--- src/rtl/stroke_interpolator.sv ---
// stroke_interpolator: joins successive held-button cursor positions with Bresenham segments, one pixel per clock.
// Optional macro STROKE_THICK_BRUSH_EN expands every point into a 2x2 block clipped to the canvas.
module stroke_interpolator #(
    parameter int WIDTH = 640,
    parameter int HEIGHT = 480,
    parameter int COLOR_WIDTH = 4,
    parameter logic [COLOR_WIDTH-1:0] COLOR_NONE = '0,
    localparam int XW = $clog2(WIDTH),
    localparam int YW = $clog2(HEIGHT)
) (
    input  logic                   clk,
    input  logic                   reset_n,
    input  logic                   enable,
    input  logic [XW-1:0]          cursor_x,
    input  logic [YW-1:0]          cursor_y,
    input  logic [COLOR_WIDTH-1:0] input_color,
    output logic [XW-1:0]          pixel_x,
    output logic [YW-1:0]          pixel_y,
    output logic [COLOR_WIDTH-1:0] pixel_color,
    output logic                   pixel_valid,
    output logic                   busy
);
    localparam int W = ((XW > YW) ? XW : YW) + 2;
    localparam logic [XW-1:0] X_ONE = XW'(1);
    localparam logic [YW-1:0] Y_ONE = YW'(1);
    localparam logic signed [W-1:0] S_ZERO = '0;

    typedef enum logic [1:0] {IDLE, DRAW, HOLD} state_t;

    state_t                  state_q;
    logic [XW-1:0]           x_q, ex_q, pixel_x_q;
    logic [YW-1:0]           y_q, ey_q, pixel_y_q;
    logic signed [W-1:0]     dx_q, dy_q, err_q;
    logic                    sxn_q, syn_q, pixel_valid_q, busy_q;
    logic [COLOR_WIDTH-1:0]  pixel_color_q;

    logic [XW-1:0]           from_x, x_nx;
    logic [YW-1:0]           from_y, y_nx;
    logic signed [W-1:0]     diff_x, diff_y, ld_dx, ld_dy, e2, err_nx;
    logic                    step_x, step_y, at_end, load;

    // In HOLD the current point is the last endpoint, so a new segment starts from it.
    always_comb begin
        from_x = (state_q == HOLD) ? x_q : cursor_x;
        from_y = (state_q == HOLD) ? y_q : cursor_y;
        diff_x = $signed({{(W-XW){1'b0}}, cursor_x}) - $signed({{(W-XW){1'b0}}, from_x});
        diff_y = $signed({{(W-YW){1'b0}}, cursor_y}) - $signed({{(W-YW){1'b0}}, from_y});
        ld_dx  = diff_x[W-1] ? -diff_x : diff_x;
        ld_dy  = diff_y[W-1] ? diff_y : -diff_y;
        e2     = err_q <<< 1;
        step_x = (e2 >= dy_q);
        step_y = (e2 <= dx_q);
        err_nx = err_q + (step_x ? dy_q : S_ZERO) + (step_y ? dx_q : S_ZERO);
        x_nx   = step_x ? (sxn_q ? x_q - X_ONE : x_q + X_ONE) : x_q;
        y_nx   = step_y ? (syn_q ? y_q - Y_ONE : y_q + Y_ONE) : y_q;
        at_end = (x_q == ex_q) && (y_q == ey_q);
        load   = enable && ((state_q == IDLE) ||
                 ((state_q == HOLD) && ((cursor_x != x_q) || (cursor_y != y_q))));
    end

`ifdef STROKE_THICK_BRUSH_EN
    localparam logic [XW-1:0] X_MAX = XW'(WIDTH - 1);
    localparam logic [YW-1:0] Y_MAX = YW'(HEIGHT - 1);
    logic [1:0] sub_q, sub_nx, kk;
    logic       sub_more, x_room, y_room;

    // Next in-canvas sub-pixel after the current one; bit0 = +x, bit1 = +y.
    always_comb begin
        x_room   = (x_q < X_MAX);
        y_room   = (y_q < Y_MAX);
        sub_more = 1'b0;
        sub_nx   = sub_q;
        kk       = '0;
        for (int unsigned k = 1; k < 4; k++) begin
            kk = 2'(k);
            if (!sub_more && (kk > sub_q) && (!kk[0] || x_room) && (!kk[1] || y_room)) begin
                sub_more = 1'b1;
                sub_nx   = kk;
            end
        end
    end
`endif

    always_ff @(posedge clk or negedge reset_n) begin
        if (!reset_n) begin
            state_q       <= IDLE;
            x_q           <= '0;
            y_q           <= '0;
            ex_q          <= '0;
            ey_q          <= '0;
            dx_q          <= '0;
            dy_q          <= '0;
            err_q         <= '0;
            sxn_q         <= 1'b0;
            syn_q         <= 1'b0;
            pixel_x_q     <= '0;
            pixel_y_q     <= '0;
            pixel_color_q <= COLOR_NONE;
            pixel_valid_q <= 1'b0;
            busy_q        <= 1'b0;
`ifdef STROKE_THICK_BRUSH_EN
            sub_q         <= '0;
`endif
        end else begin
            case (state_q)
                IDLE, HOLD: begin
                    if (load) begin
                        state_q       <= DRAW;
                        x_q           <= from_x;
                        y_q           <= from_y;
                        ex_q          <= cursor_x;
                        ey_q          <= cursor_y;
                        dx_q          <= ld_dx;
                        dy_q          <= ld_dy;
                        err_q         <= ld_dx + ld_dy;
                        sxn_q         <= diff_x[W-1];
                        syn_q         <= diff_y[W-1];
                        pixel_x_q     <= from_x;
                        pixel_y_q     <= from_y;
                        pixel_color_q <= input_color;
                        pixel_valid_q <= 1'b1;
                        busy_q        <= 1'b1;
`ifdef STROKE_THICK_BRUSH_EN
                        sub_q         <= '0;
`endif
                    end else if (!enable) begin
                        state_q <= IDLE;
                    end
                end
                DRAW: begin
`ifdef STROKE_THICK_BRUSH_EN
                    if (sub_more) begin
                        sub_q     <= sub_nx;
                        pixel_x_q <= sub_nx[0] ? x_q + X_ONE : x_q;
                        pixel_y_q <= sub_nx[1] ? y_q + Y_ONE : y_q;
                    end else
`endif
                    if (at_end) begin
                        state_q       <= HOLD;
                        pixel_color_q <= COLOR_NONE;
                        pixel_valid_q <= 1'b0;
                        busy_q        <= 1'b0;
                    end else begin
                        x_q       <= x_nx;
                        y_q       <= y_nx;
                        err_q     <= err_nx;
                        pixel_x_q <= x_nx;
                        pixel_y_q <= y_nx;
`ifdef STROKE_THICK_BRUSH_EN
                        sub_q     <= '0;
`endif
                    end
                end
                default: state_q <= IDLE;
            endcase
        end
    end

    assign pixel_x     = pixel_x_q;
    assign pixel_y     = pixel_y_q;
    assign pixel_color = pixel_color_q;
    assign pixel_valid = pixel_valid_q;
    assign busy        = busy_q;
endmodule

--- config.mk ---
export PLATFORM = ihp-sg13g2
export DESIGN_NAME = stroke_interpolator
export DESIGN_NICKNAME = d
export VERILOG_FILES = /design/src/rtl/stroke_interpolator.sv
export SDC_FILE = /design/constraint.sdc
export NUM_CORES = 1
export LEC_CHECK = 0
export ABC_AREA = 1
export ABC_CLOCK_PERIOD_IN_PS = 2600
export BUFFER_PORTS_ARGS = -buffer_cell sg13g2_buf_4
export CORE_ASPECT_RATIO = 1.2
export CORE_UTILIZATION = 57
export DETAILED_ROUTE_END_ITERATION = 12
export PLACE_DENSITY_LB_ADDON = 0.12
export SYNTH_ARGS = -nofsm -noshare
export SYNTH_HDL_FRONTEND = slang
export SYNTH_SLANG_ARGS = --single-unit
export TNS_END_PERCENT = 5
--- constraint.sdc ---
create_clock -name clk -period 2.6 [get_ports clk]
set_input_delay 0.26 -clock clk [delete_from_list [all_inputs] [get_ports clk]]
set_output_delay 0.26 -clock clk [all_outputs]
set_load 0.01 [all_outputs]
# Word-level counts from Yosys, hierarchy flattened

Index checks and enable logic that the tools add are counted.

$lt $le $gt $ge: 2
Add/sub/neg operators: 11
Muxes and demuxes: 29
Reductions and logical operators: 14
Equal/unequal tests: 12

Operators with widths:

| operator                                           | count |
|---|---|
| 2-to-1 mux 12 bit                                  | 6 |
| 2-to-1 mux 10 bit                                  | 5 |
| 2-to-1 mux 9 bit                                   | 5 |
| adder 12 bit                                       | 3 |
| one-hot mux 12 bit (2 select lines)                | 1 |
| one-hot mux 10 bit (2 select lines)                | 1 |
| one-hot mux 9 bit (2 select lines)                 | 1 |
| greater-or-equal comparator 12 bit                 | 1 |
| <= comparator 12 bit                               | 1 |
| negation 10 -> 12 bit                              | 1 |
| negation 11 -> 12 bit                              | 1 |
| subtractor 10 x 10 -> 11 bit                       | 1 |
| adder 10 x 1 -> 10 bit, second input constant      | 1 |
| equality test 10 bit                               | 1 |
| != test 10 bit                                     | 1 |
| subtractor 10 x 1 -> 10 bit, second input constant | 1 |
| subtractor 9 x 9 -> 10 bit                         | 1 |
| adder 9 x 1 -> 9 bit, second input constant        | 1 |
| equality test 9 bit                                | 1 |
| != test 3 bit, second input constant               | 3 |
| != test 9 bit                                      | 1 |
| subtractor 9 x 1 -> 9 bit, second input constant   | 1 |
| 2-to-1 mux 4 bit                                   | 2 |
| one-hot mux 4 bit (2 select lines)                 | 1 |
| 15 further kinds                                   | 26 |

Register bits: 83
Input bits: 26
Output and inout port bits: 25
Word-level logic and storage cells: 80

# Longest topological paths before layout

Gate-level depths: netlist of the first run.

Depth in word-level cells: 8
Depth in mapped cells: 38
Gate-level depth less buffers: 38

# Least setup slack after synthesis of the first run

Ideal clock, no wire load.

Kind: register to register
Start point: register pixel_y[0] (netlist name)
End point: register err_q[9]
Setup time: 121 ps
Stages on the path, launching flop included: 36
Data required time: 2479 ps
Period minus slack after synthesis: 2402 ps
Setup slack: 198 ps
Buffers on the path: 1
Data arrival time: 2282 ps
Path through: dfrbpq_1 buf_8 nand2_1 nand2_1 nand3_1 nand2_1 nand2_2 nand2b_1 nand2_2 nand2b_2 nand2_2 nand2b_1 nand2_2 nand2b_1 nand2_2 nand2_1 nand2_2 nand2b_2 nand2_2 nand2_1 xor2_1 xnor2_1 nand2_2 nand2_2 nand2_2 nand2_2 nand2_2 nand2_2 nand2_2 nand2_2 nand3_1 nand2_2 nand2_1 nand2_1 nand2_2 a21oi_2

RTL lines:

| element              | RTL line | source |
|---|---|---|
| to (signal assigned) | 115      | `err_q <= ld_dx + ld_dy;` |
| to (signal assigned) | 146      | `err_q <= err_nx;` |
| to (decl)            | 33       | `logic signed [W-1:0] dx_q, dy_q, err_q;` |

# Worst setup path in the final report of the first run

Start point: register state_q[1]
End point: register err_q[10]

Cells in the longest elaborated chain, start to end: 8
Elaborated cells on any way between the ends: 22
Those cells by class: add/sub (5); eq/ne (4); mux (6); reduce/logical (7)

RTL lines:

| element                                                                           | RTL line | source |
|---|---|---|
| from (decl)                                                                       | 30       | `state_t state_q;` |
| from (signal assigned)                                                            | 86       | `state_q <= IDLE;` |
| from (signal assigned)                                                            | 108      | `state_q <= DRAW;` |
| from (signal assigned)                                                            | 127      | `state_q <= IDLE;` |
| equality test 2 bit                                                               | n/a      |  |
| 2-to-1 mux 10 bit / 2-to-1 mux 9 bit (equally long branches)                      | 44, 45   |  |
| subtractor 10 x 10 -> 11 bit / subtractor 9 x 9 -> 10 bit (equally long branches) | 46, 47   |  |
| negation 11 -> 12 bit / negation 10 -> 12 bit (equally long branches)             | 48, 49   |  |
| 2-to-1 mux 12 bit (on tied branches)                                              | 48, 49   |  |
| adder 12 bit                                                                      | 115      |  |
| 2-to-1 mux 12 bit                                                                 | 107      | `if (load) begin` |
| one-hot mux 12 bit (2 select lines)                                               | 105      | `case (state_q)` |

Parallel ways exist; a longest one is shown, timed or not. The select of a mux whose other input is x is not followed.
A chain may end at the register's enable or synchronous reset.

==> results of run 1 <==
[layout make-up]
class	count	area (um^2)
clock inverters	2	10.9
flip-flops and latches	78	3840
clock buffers	17	749
fillers	1086	6230
inverters	118	673
repair buffers	183	1790
multi-input cells	702	7020
[cells by family (layout without fill, tap and decap cells)]
kind of cell              Yosys count  after routing
and+or+nand+nor                   400            400
AOI/OAI and AO/OA                 185            185
buffers and inverters             163            320
xor gates and xnor gates          103            103
DFF                                78             78
muxes                              14             14
[flip-flops by register name, summed over array words and instances (netlist names)]
register and cells:
err_q 11, dx_q 10, dy_q 10, ex_q 10, pixel_x 10, ey_q 9
pixel_y 9, pixel_color 4, state_q 2, busy 1, sxn_q 1, syn_q 1
[repair_timing]
action	CTS	global route
setup buffers	16	31
gates resized for setup	6	43
endpoints found under the setup margin	3	10
pin swaps	8	35
[power groups by stage]
| stage | sequential, mW | combinational, mW | clock, mW |
|---|---|---|---|
| 5_1_grt | 2.58 | 3.45 | 1.38 |
| 4_1_cts | 2.52 | 3.03 | 1.33 |
| 2_1_floorplan | 2.42 | 2.25 | 0 |
| 6_report | 2.53 | 3.09 | 1.31 |
| 3_3_place_gp | 2.52 | 2.94 | 0 |
| 3_5_place_dp | 2.54 | 2.98 | 0 |
[worst max path at each step]
stage,endpoint,slack [ns],cells past startpoint
floorplan,err_q[9]$_DFFE_PN0P_,0.20,35
global placement,err_q[9]$_DFFE_PN0P_,-0.02,34
detailed placement,err_q[9]$_DFFE_PN0P_,-0.05,34
CTS,err_q[10]$_DFFE_PN0P_,0.003,34
global route,err_q[10]$_DFFE_PN0P_,-0.20,35
finish,err_q[10]$_DFFE_PN0P_,-0.009,33
[Yosys cell counts, types with 3 or more instances]
library cell,count,share of area [%]
a21o_1,5,0.54
a21oi_1,68,5.2
a21oi_2,4,0.49
a221oi_1,6,0.74
a22oi_1,31,2.8
buf_1,35,2.2
buf_4,4,0.49
buf_8,4,0.80
dfrbpq_1,78,32
inv_1,110,5.1
inv_2,7,0.43
mux2_1,14,2.2
nand2_1,140,8.6
nand2_2,48,4.4
nand2b_1,31,2.4
nand3_1,35,2.7
nand4_1,10,0.92
nor2_1,94,5.8
nor2b_1,13,1.0
nor3_1,10,0.77
nor4_1,3,0.28
o21ai_1,71,5.5
or2_1,5,0.38
xnor2_1,59,7.2
xor2_1,44,5.4
[critical path, delay by kind of cell, from the launching register on]
family                    cells  cell delay, ns
DFF                           1            0.19
xor gates and xnor gates      2            0.29
AOI/OAI and AO/OA             2            0.16
and+or+nand+nor              26            1.65
buffers and inverters         3            0.20
[stage by stage]
step                setup TNS (ns)  setup slack (ns)  cell area [um^2]  instances  utilization, %
floorplan                        0             0.198             11800        943               -
global placement           -0.0273           -0.0248             12800       1038            63.0
detailed placement         -0.0957           -0.0499             12800       1038            63.0
CTS                              0           0.00275             13700       1073            67.5
global route                -0.992            -0.199             14100       1100            69.3
finish                    -0.00896          -0.00896             14100       1100            69.3
[metal layers]
metal / vias up / track usage, % / routed length [um]
Metal5: - / 0 / 10
Metal4: 2 / 0.480 / 1660
Metal3: 231 / 14.5 / 9520
Metal2: 2900 / 28.6 / 13500
Metal1: 3410 / - / -
==> results_dict.tcl, run 1 <==
set metrics [dict create \
    io_pins 51 \
    hold_viol_final 0 \
    nets 1126 \
    period_minus_slack_ns 2.61 \
    reg2reg_to "err_q[10]$_DFFE_PN0P_" \
    powerDensity_mw_per_mm2 493 \
    synth_comb_area_leader "simple AND/OR/NAND/NOR gates" \
    synth_compound_area_share_pct 15.3 \
    cts_buffer_depth 2 \
    switchingPower_mw 2.40 \
    drc 0 \
    hold_depth 3 \
    swShare_pct 34.6 \
    synthCells 943 \
    grt_max_degree 17 \
    status "complete, but fails checks" \
    track_usage_pct 10.4 \
    seqPwrFrac_pct 36.5 \
    synthFlopType "dfrbpq_1" \
    layout_common_cells "nand2_1 (125), buf_1 (121), inv_1 (111)" \
    cts_inserted_buffers 17 \
    clk_latency_ns 0.30 \
    p_int_mw 4.53 \
    dp_hpwl_um 19100 \
    layout-drive-gt1-share_pct 16.4 \
    h-tree-depth 4 \
    ys_warn_count 1 \
    chipHeight_um 193 \
    r2r_setup_slack_ns -0.009 \
    cp_slowest_cell "dfrbpq_2" \
    drv_fanout 1 \
    synth_cell_types 34 \
    slew_violations 0 \
    drt_iter0_drc 435 \
    grt_pass1_wl_um 38500 \
    cts_tree "done" \
    synth_xor_area_share_pct 12.7 \
    ir_worst_vdd_mv 10.3 \
    grt_overflow_total 0 \
    cp.arrival_ns 2.79 \
    dr.pass1.iters 5 \
    n_tap_cell 0 \
    p_total_mw 6.94 \
    num_vias 6543 \
    core_mm2 0.0203 \
    final_common_cell "nand2_1" \
    clkPwrFrac_pct 18.9 \
    comb_power_share_pct 44.5 \
    worst_pin_slew_ns 0.462 \
    clk_pin_slew_ns 0.03 \
    setup_viol 1 \
    synth_simple_gate_area_share_pct 28.4 \
    drtAntennaViolNets 0 \
    totalWireLength_um 24700 \
    syn-cell-area_mm2 0.0118 \
    cts.sinks 78 \
    grt_pass1_vias 6179 \
    fmax_mhz 383 \
    synth_nets 969 \
    slowest_delay_ns 0.19 \
    criticalPathCategory "flop to flop" \
    whs_ns 0.128 \
    violations "max-fanout violations, negative setup slack" \
    p_leak_nw 465 \
    worstHoldStart "input_color[3]" \
    path_max_fanout 5 \
    postCtsHoldBufs 0 \
    r2r_start "state_q[1]$_DFFE_PN0P_" \
    start_kind "flop" \
    finalCritPeriodShare_pct 100 \
    start_util_pct 58.2 \
    critPathCaptureType "flop" \
    rows 41 \
    antenna_found_initial 0 \
    viasPerCell 5.95 \
    area_growth_syn_to_layout_pct 19.2 \
    cp.required_ns 2.78 \
    port_buffers 50 \
    antenna_cells 0 \
    avgRoutedWirePerCell_um 22.5 \
    cts_root_buf "buf_8" \
    seq_area_frac_synth_pct 32.3 \
    drv_cap 0 \
    setup_ws_ns -0.00896 \
    syn_avg_cell_area_um2 12.5 \
    critical_path.startpoint "state_q[1]$_DFFE_PN0P_" \
    slew-limit-headroom_pct 81.6 \
    path_common_cell "nand2_2" \
    muxShareOfSynthArea_pct 2.15 \
    gp_congestion 0.493 \
    ys_seq_elements 78 \
    die-width_um 166 \
    hold_class "primary input to flop" \
    hold_end "pixel_color[3]$_DFFE_PN0P_" \
    rsz0062_at_grt "yes" \
    rr_worst_depth 33 \
    die_area_mm2 0.0321 \
    finalClockSkew_ns 0.0101 \
]
(Power assumes the default switching activity.)
==> run 2, diff against run 1 <==
- CORE_ASPECT_RATIO: 1.2 -> 0.9
- MAX_ROUTING_LAYER: default -> Metal4
==> run 2 against run 1 <==
Effect of this change:
- the flow still finishes with violations (max-fanout violations, negative setup slack)
- critical path depth shrank 7
- register-to-register slack lost 0.09 ns
- final area grew 1.2%
- die area is essentially flat
- wire length grew 8.7%
- via count grew 4.8%
- clock power is essentially flat
- sequential cell count is the same
- sequential power is essentially flat
- sequential share of layout area shrank 0.38 points
==> results_dict.tcl, run 2 (same netlist as run 1, synthesis figures left out) <==
set metrics [dict create \
    status "complete, but fails checks" \
    violations "max-fanout violations, negative setup slack" \
    metal2_length_um 13400 \
    path_max_fanout 4 \
    p_total_mw 7.10 \
    area_growth_syn_to_layout_pct 20.7 \
    drc 0 \
    wl_metal3_um 12000 \
    antenna_found_initial 0 \
    grt_pass1_wl_um 43100 \
    drt_iter0_drc 478 \
    h-tree-depth 4 \
    slew_violations 0 \
    die-width_um 187 \
    avgRoutedWirePerCell_um 23.8 \
    p_int_mw 4.57 \
    critPathCaptureType "flop" \
    antenna_cells 0 \
    cts_inserted_buffers 17 \
    powerDensity_mw_per_mm2 498 \
    grt_overflow_total 0 \
    grt_pass1_vias 6745 \
    clk_pin_slew_ns 0.03 \
    core_mm2 0.0200 \
    port_buffers 50 \
    totalWireLength_um 26900 \
    final_common_cell "buf_1" \
    slowest_delay_ns 0.19 \
    finalClockSkew_ns 0.00489 \
    drv_cap 0 \
    drtAntennaViolNets 0 \
    metal4_length_um 1520 \
    n_tap_cell 0 \
    gp_congestion 0.613 \
    dp_hpwl_um 20500 \
    rsz0062_at_grt "yes" \
    period_minus_slack_ns 2.70 \
    cts_tree "done" \
    cp.required_ns 2.77 \
    criticalPathCategory "flop to flop" \
    drv_fanout 1 \
    top_register "err_q" \
    start_kind "flop" \
    finalSetupTns_ns -0.357 \
    finalCritPeriodShare_pct 104 \
    cts.sinks 78 \
    largest_reg_flops 11 \
    cp_slowest_cell "dfrbpq_2" \
    start_util_pct 59.1 \
    worst_pin_slew_ns 0.386 \
    layout-drive-gt1-share_pct 16.4 \
    setup_viol 6 \
    clk_latency_ns 0.30 \
    setup_ws_ns -0.101 \
    chipHeight_um 172 \
    die_area_mm2 0.0320 \
    num_vias 6857 \
    final_area_mm2 0.0143 \
    cp.arrival_ns 2.87 \
    viasPerCell 6.07 \
    hold_class "primary input to flop" \
    layout_common_cells "buf_1 (151), nand2_1 (121), inv_1 (109)" \
    slew-limit-headroom_pct 84.6 \
    postCtsHoldBufs 0 \
    swShare_pct 35.6 \
    hold_viol_final 0 \
    seqPwrFrac_pct 35.8 \
    placed_area_mm2 0.0128 \
    ir_worst_vdd_mv 9.42 \
    track_usage_pct 16.0 \
    fmax_mhz 370 \
    rows 35 \
    comb_power_share_pct 45.3 \
    cts_buffer_depth 2 \
    io_pins 51 \
    path_common_cell "buf_1" \
    cts_root_buf "buf_8" \
    p_leak_nw 452 \
    dr.pass1.iters 4 \
    nets 1156 \
    switchingPower_mw 2.52 \
    grt_max_degree 17 \
    clkPwrFrac_pct 18.9 \
]
-- run 2: power groups by stage --
stage,Combinational (mW),Clock (mW),Sequential (mW)
2_1_floorplan,2.25,0,2.42
3_3_place_gp,2.88,0,2.52
3_5_place_dp,2.98,0,2.54
4_1_cts,3.12,1.35,2.53
5_1_grt,3.56,1.40,2.58
6_report,3.22,1.34,2.54
-- run 2: stage by stage --
stage | util, % | hold slack (ns) | worst slack (ns) | cells
6_report | 71.3 | 0.131 | -0.101 | 1130
5_1_grt | 71.3 | 0.109 | -0.307 | 1130
4_1_cts | 70.3 | 0.116 | -0.00936 | 1108
3_5_place_dp | 63.9 | 0.292 | -0.142 | 1040
3_3_place_gp | 63.9 | 0.287 | -0.0554 | 1040
2_1_floorplan | - | 0.276 | 0.198 | 943
-- run 2: final cells by class --
type | count | area, um^2
clock buffers | 17 | 749
clock inverters | 2 | 10.9
inverters | 118 | 673
multi-input cells | 702 | 7050
repair buffers | 213 | 1950
flip-flops and latches | 78 | 3830
fillers | 974 | 5750
-- run 2: critical path: cells and delay by family (launching register included) --
| family | cells | cell delay (ns) |
|---|---|---|
| XOR/XNOR | 1 | 0.09 |
| flip-flops | 1 | 0.19 |
| AO/OA/AOI/OAI | 3 | 0.28 |
| buffers and inverters | 10 | 0.73 |
| AND/OR/NAND/NOR | 12 | 1.27 |
-- run 2: layer usage --
layer / global-route usage [%] / vias to the layer above / part of all wire (%)
Metal1: - / 3469 / -
Metal2: 28.8 / 3120 / 50
Metal3: 18.4 / 268 / 45
Metal4: 0.350 / 0 / 5.7
Metal5: - / - / 0
-- run 2: final timing paths --
| kind | start | to | slack, ns | depth (start not counted) |
|---|---|---|---|---|
| max in group asynchronous | reset_n | pixel_x[2]$_DFFE_PN0P_ | 1.73 | 4 |
| min in group asynchronous | reset_n | pixel_color[1]$_DFFE_PN0P_ | 0.18 | 1 |
| worst min-delay path | input_color[0] | pixel_color[0]$_DFFE_PN0P_ | 0.13 | 3 |
| worst max register to register | state_q[1]$_DFFE_PN0P_ | err_q[10]$_DFFE_PN0P_ | -0.10 | 26 |
| worst max-delay path | state_q[1]$_DFFE_PN0P_ | err_q[10]$_DFFE_PN0P_ | -0.10 | 26 |
| worst min register to register | pixel_color[0]$_DFFE_PN0P_ | pixel_color[0]$_DFFE_PN0P_ | 0.30 | 2 |
-- run 2: timing repair --
action	in CTS	in global routing
pin swaps	22	21
gates resized for setup	36	16
endpoints found under the setup margin	5	7
setup buffers	51	23
==> run 3, diff against run 2 <==
- CORE_MARGIN: default -> 17
==> run 3 against run 2 <==
Effect of this change:
- the run still ends with max-fanout violations, negative setup slack unresolved
- clock skew is 0.0017 ns higher
- setup slack improved by 0.0075 ns
- die area fell by 1.1%
- maximum frequency rose by 0.28%
- sequential power about the same
- count of clock-buffer cells in the layout is the same
- wire length grew 0.82%
- register-to-register slack hardly changed
- critical path type unchanged
- critical endpoint is now err_q[9]$_DFFE_PN0P_
- largest cell class unchanged
- largest power group unchanged
==> results_dict.tcl, run 3 (same netlist as run 1, synthesis figures left out) <==
set metrics [dict create \
    top_register "err_q" \
    cp.arrival_ns 2.87 \
    switchingPower_mw 2.53 \
    die_area_mm2 0.0317 \
    track_usage_pct 16.2 \
    slowest_delay_ns 0.21 \
    status "complete, but fails checks" \
    worst_pin_slew_ns 0.403 \
    path_common_cell "buf_1" \
    cts_root_buf "buf_8" \
    use_metal4_pct 0.719 \
    postCtsHoldBufs 0 \
    gp_congestion 0.650 \
    hold_class "primary input to flop" \
    cts_tree "done" \
    critPathCaptureType "flop" \
    comb_power_share_pct 45.8 \
    chipHeight_um 171 \
    slew-limit-headroom_pct 83.9 \
    path_delay_family "simple AND/OR/NAND/NOR gates" \
    fmax_mhz 371 \
    antenna_cells 0 \
    setup_ws_ns -0.0939 \
    reg2reg_to "err_q[9]$_DFFE_PN0P_" \
    period_minus_slack_ns 2.69 \
    fin_util_pct 72.7 \
    grt_pass1_wl_um 43500 \
    cp_num_buf_inv 9 \
    cts_buffer_depth 2 \
    r2r_start "state_q[1]$_DFFE_PN0P_" \
    worstHoldStart "input_color[2]" \
    nets 1181 \
    grt_pass1_vias 6899 \
    r2r_setup_slack_ns -0.09 \
    criticalPathCategory "flop to flop" \
    rsz0062_at_grt "yes" \
    p_int_mw 4.61 \
    viasPerCell 5.97 \
    finalCritPeriodShare_pct 104 \
    place_ws_ns -0.127 \
    drv_cap 0 \
    antenna_found_initial 0 \
    fill_cells 978 \
    core_mm2 0.0200 \
    path_max_fanout 6 \
    clk_pin_slew_ns 0.03 \
    cts_inserted_buffers 17 \
    clkPwrFrac_pct 18.6 \
    finalSetupTns_ns -0.420 \
    finalClockSkew_ns 0.00658 \
    start_util_pct 59.1 \
    whs_ns 0.133 \
    p_leak_nw 441 \
    n_tap_cell 0 \
    gr-max-usage-layer "Metal2" \
    swShare_pct 35.4 \
    io_pins 51 \
    rr_worst_depth 25 \
    layout-drive-gt1-share_pct 17.6 \
    drv_fanout 1 \
    die-width_um 186 \
    drtAntennaViolNets 0 \
    setup_viol 7 \
    seqPwrFrac_pct 35.6 \
    grt_util_metal2_pct 28.7 \
    hold_viol_final 0 \
    drc 0 \
    final_common_cell "buf_1" \
    clk_latency_ns 0.30 \
    hold_end "pixel_color[2]$_DFFE_PN0P_" \
    area_growth_syn_to_layout_pct 23.1 \
    grt_max_degree 17 \
    grt_overflow_total 0 \
    num_vias 6895 \
    hold_depth 3 \
    h-tree-depth 4 \
    rows 35 \
    slew_violations 0 \
    layout_common_cells "buf_1 (171), nand2_1 (114), inv_1 (107)" \
    dr.pass1.iters 4 \
    avgRoutedWirePerCell_um 23.5 \
    cts.sinks 78 \
    cp.required_ns 2.77 \
    start_kind "flop" \
    violations "max-fanout violations, negative setup slack" \
    cp_slowest_cell "xnor2_1" \
    totalWireLength_um 27100 \
    dp_hpwl_um 20500 \
    grt_use_metal3_pct 18.5 \
    port_buffers 50 \
    drt_iter0_drc 482 \
    ir_worst_vdd_mv 6.31 \
    powerDensity_mw_per_mm2 491 \
    largest_reg_flops 11 \
]
-- run 3: cell count changes in the layout (fill, tap and decap cells not counted), moves of 3 or more --
| cell | change |
|---|---|
| nand2_1 | -7 |
| buf_1 | +20 |
| buf_4 | +3 |
| nor2_2 | +3 |
| nor2_1 | -3 |
| nand2_2 | +7 |
| inv_2 | +3 |
| buf_8 | +3 |
-- run 3: layer usage --
layer / vias to the layer above / routed length, um
Metal3: 271 / 11900
Metal4: 0 / 1660
Metal2: 3097 / 13600
Metal1: 3527 / -
Metal5: - / 0
-- run 3: stage by stage --
stage | total power [mW] | instances | area [um^2]
after floorplan | 4.67 | 943 | 11800
after global placement | 5.40 | 1037 | 12800
after detailed placement | 5.52 | 1037 | 12800
after CTS | 7.01 | 1137 | 14300
after global routing | 7.60 | 1155 | 14500
final | 7.14 | 1155 | 14500
-- run 3: worst max-delay path by stage --
stage	from	endpoint	slack [ns]	cells past startpoint
5_1_grt	state_q[1]$_DFFE_PN0P_	err_q[8]$_DFFE_PN0P_	-0.34	28
3_3_place_gp	err_q[1]$_DFFE_PN0P_	err_q[9]$_DFFE_PN0P_	-0.01	34
4_1_cts	state_q[1]$_DFFE_PN0P_	err_q[10]$_DFFE_PN0P_	-0.02	33
3_5_place_dp	cursor_y[1]	err_q[10]$_DFFE_PN0P_	-0.13	32
6_report	state_q[1]$_DFFE_PN0P_	err_q[9]$_DFFE_PN0P_	-0.09	25
2_1_floorplan	pixel_y[0]$_DFFE_PN0P_	err_q[9]$_DFFE_PN0P_	0.20	35
-- run 3: layout make-up --
type	instances	area, um^2	share of cell area [%]
multi-input combinational	702	7080	48.7
sequential	78	3830	26.4
timing repair buffer	238	2200	15.1
clock buffer	17	749	5.15
inverter	118	673	4.63
clock inverter	2	10.9	0.0749
-- run 3: power by group through the flow --
stage	Combinational [mW]	Clock, mW	Sequential [mW]
after floorplan	2.25	0	2.42
after global placement	2.87	0	2.53
after detailed placement	2.98	0	2.54
after CTS	3.14	1.34	2.53
after global routing	3.64	1.39	2.58
final	3.27	1.33	2.54
-- run 3: worst min-delay path: cells and delay by family --
| kind | cells | cell delay [ns] |
|---|---|---|
| buffers and inverters | 1 | 0.06 |
| AO/OA/AOI/OAI | 1 | 0.04 |
| AND/OR/NAND/NOR | 1 | 0.03 |
-- run 3: what timing repair did --
| action | CTS | global route |
|---|---|---|
| setup buffers | 81 | 20 |
| pin swaps | 27 | 29 |
| setup endpoints to repair | 4 | 10 |
| gates resized for setup | 29 | 41 |
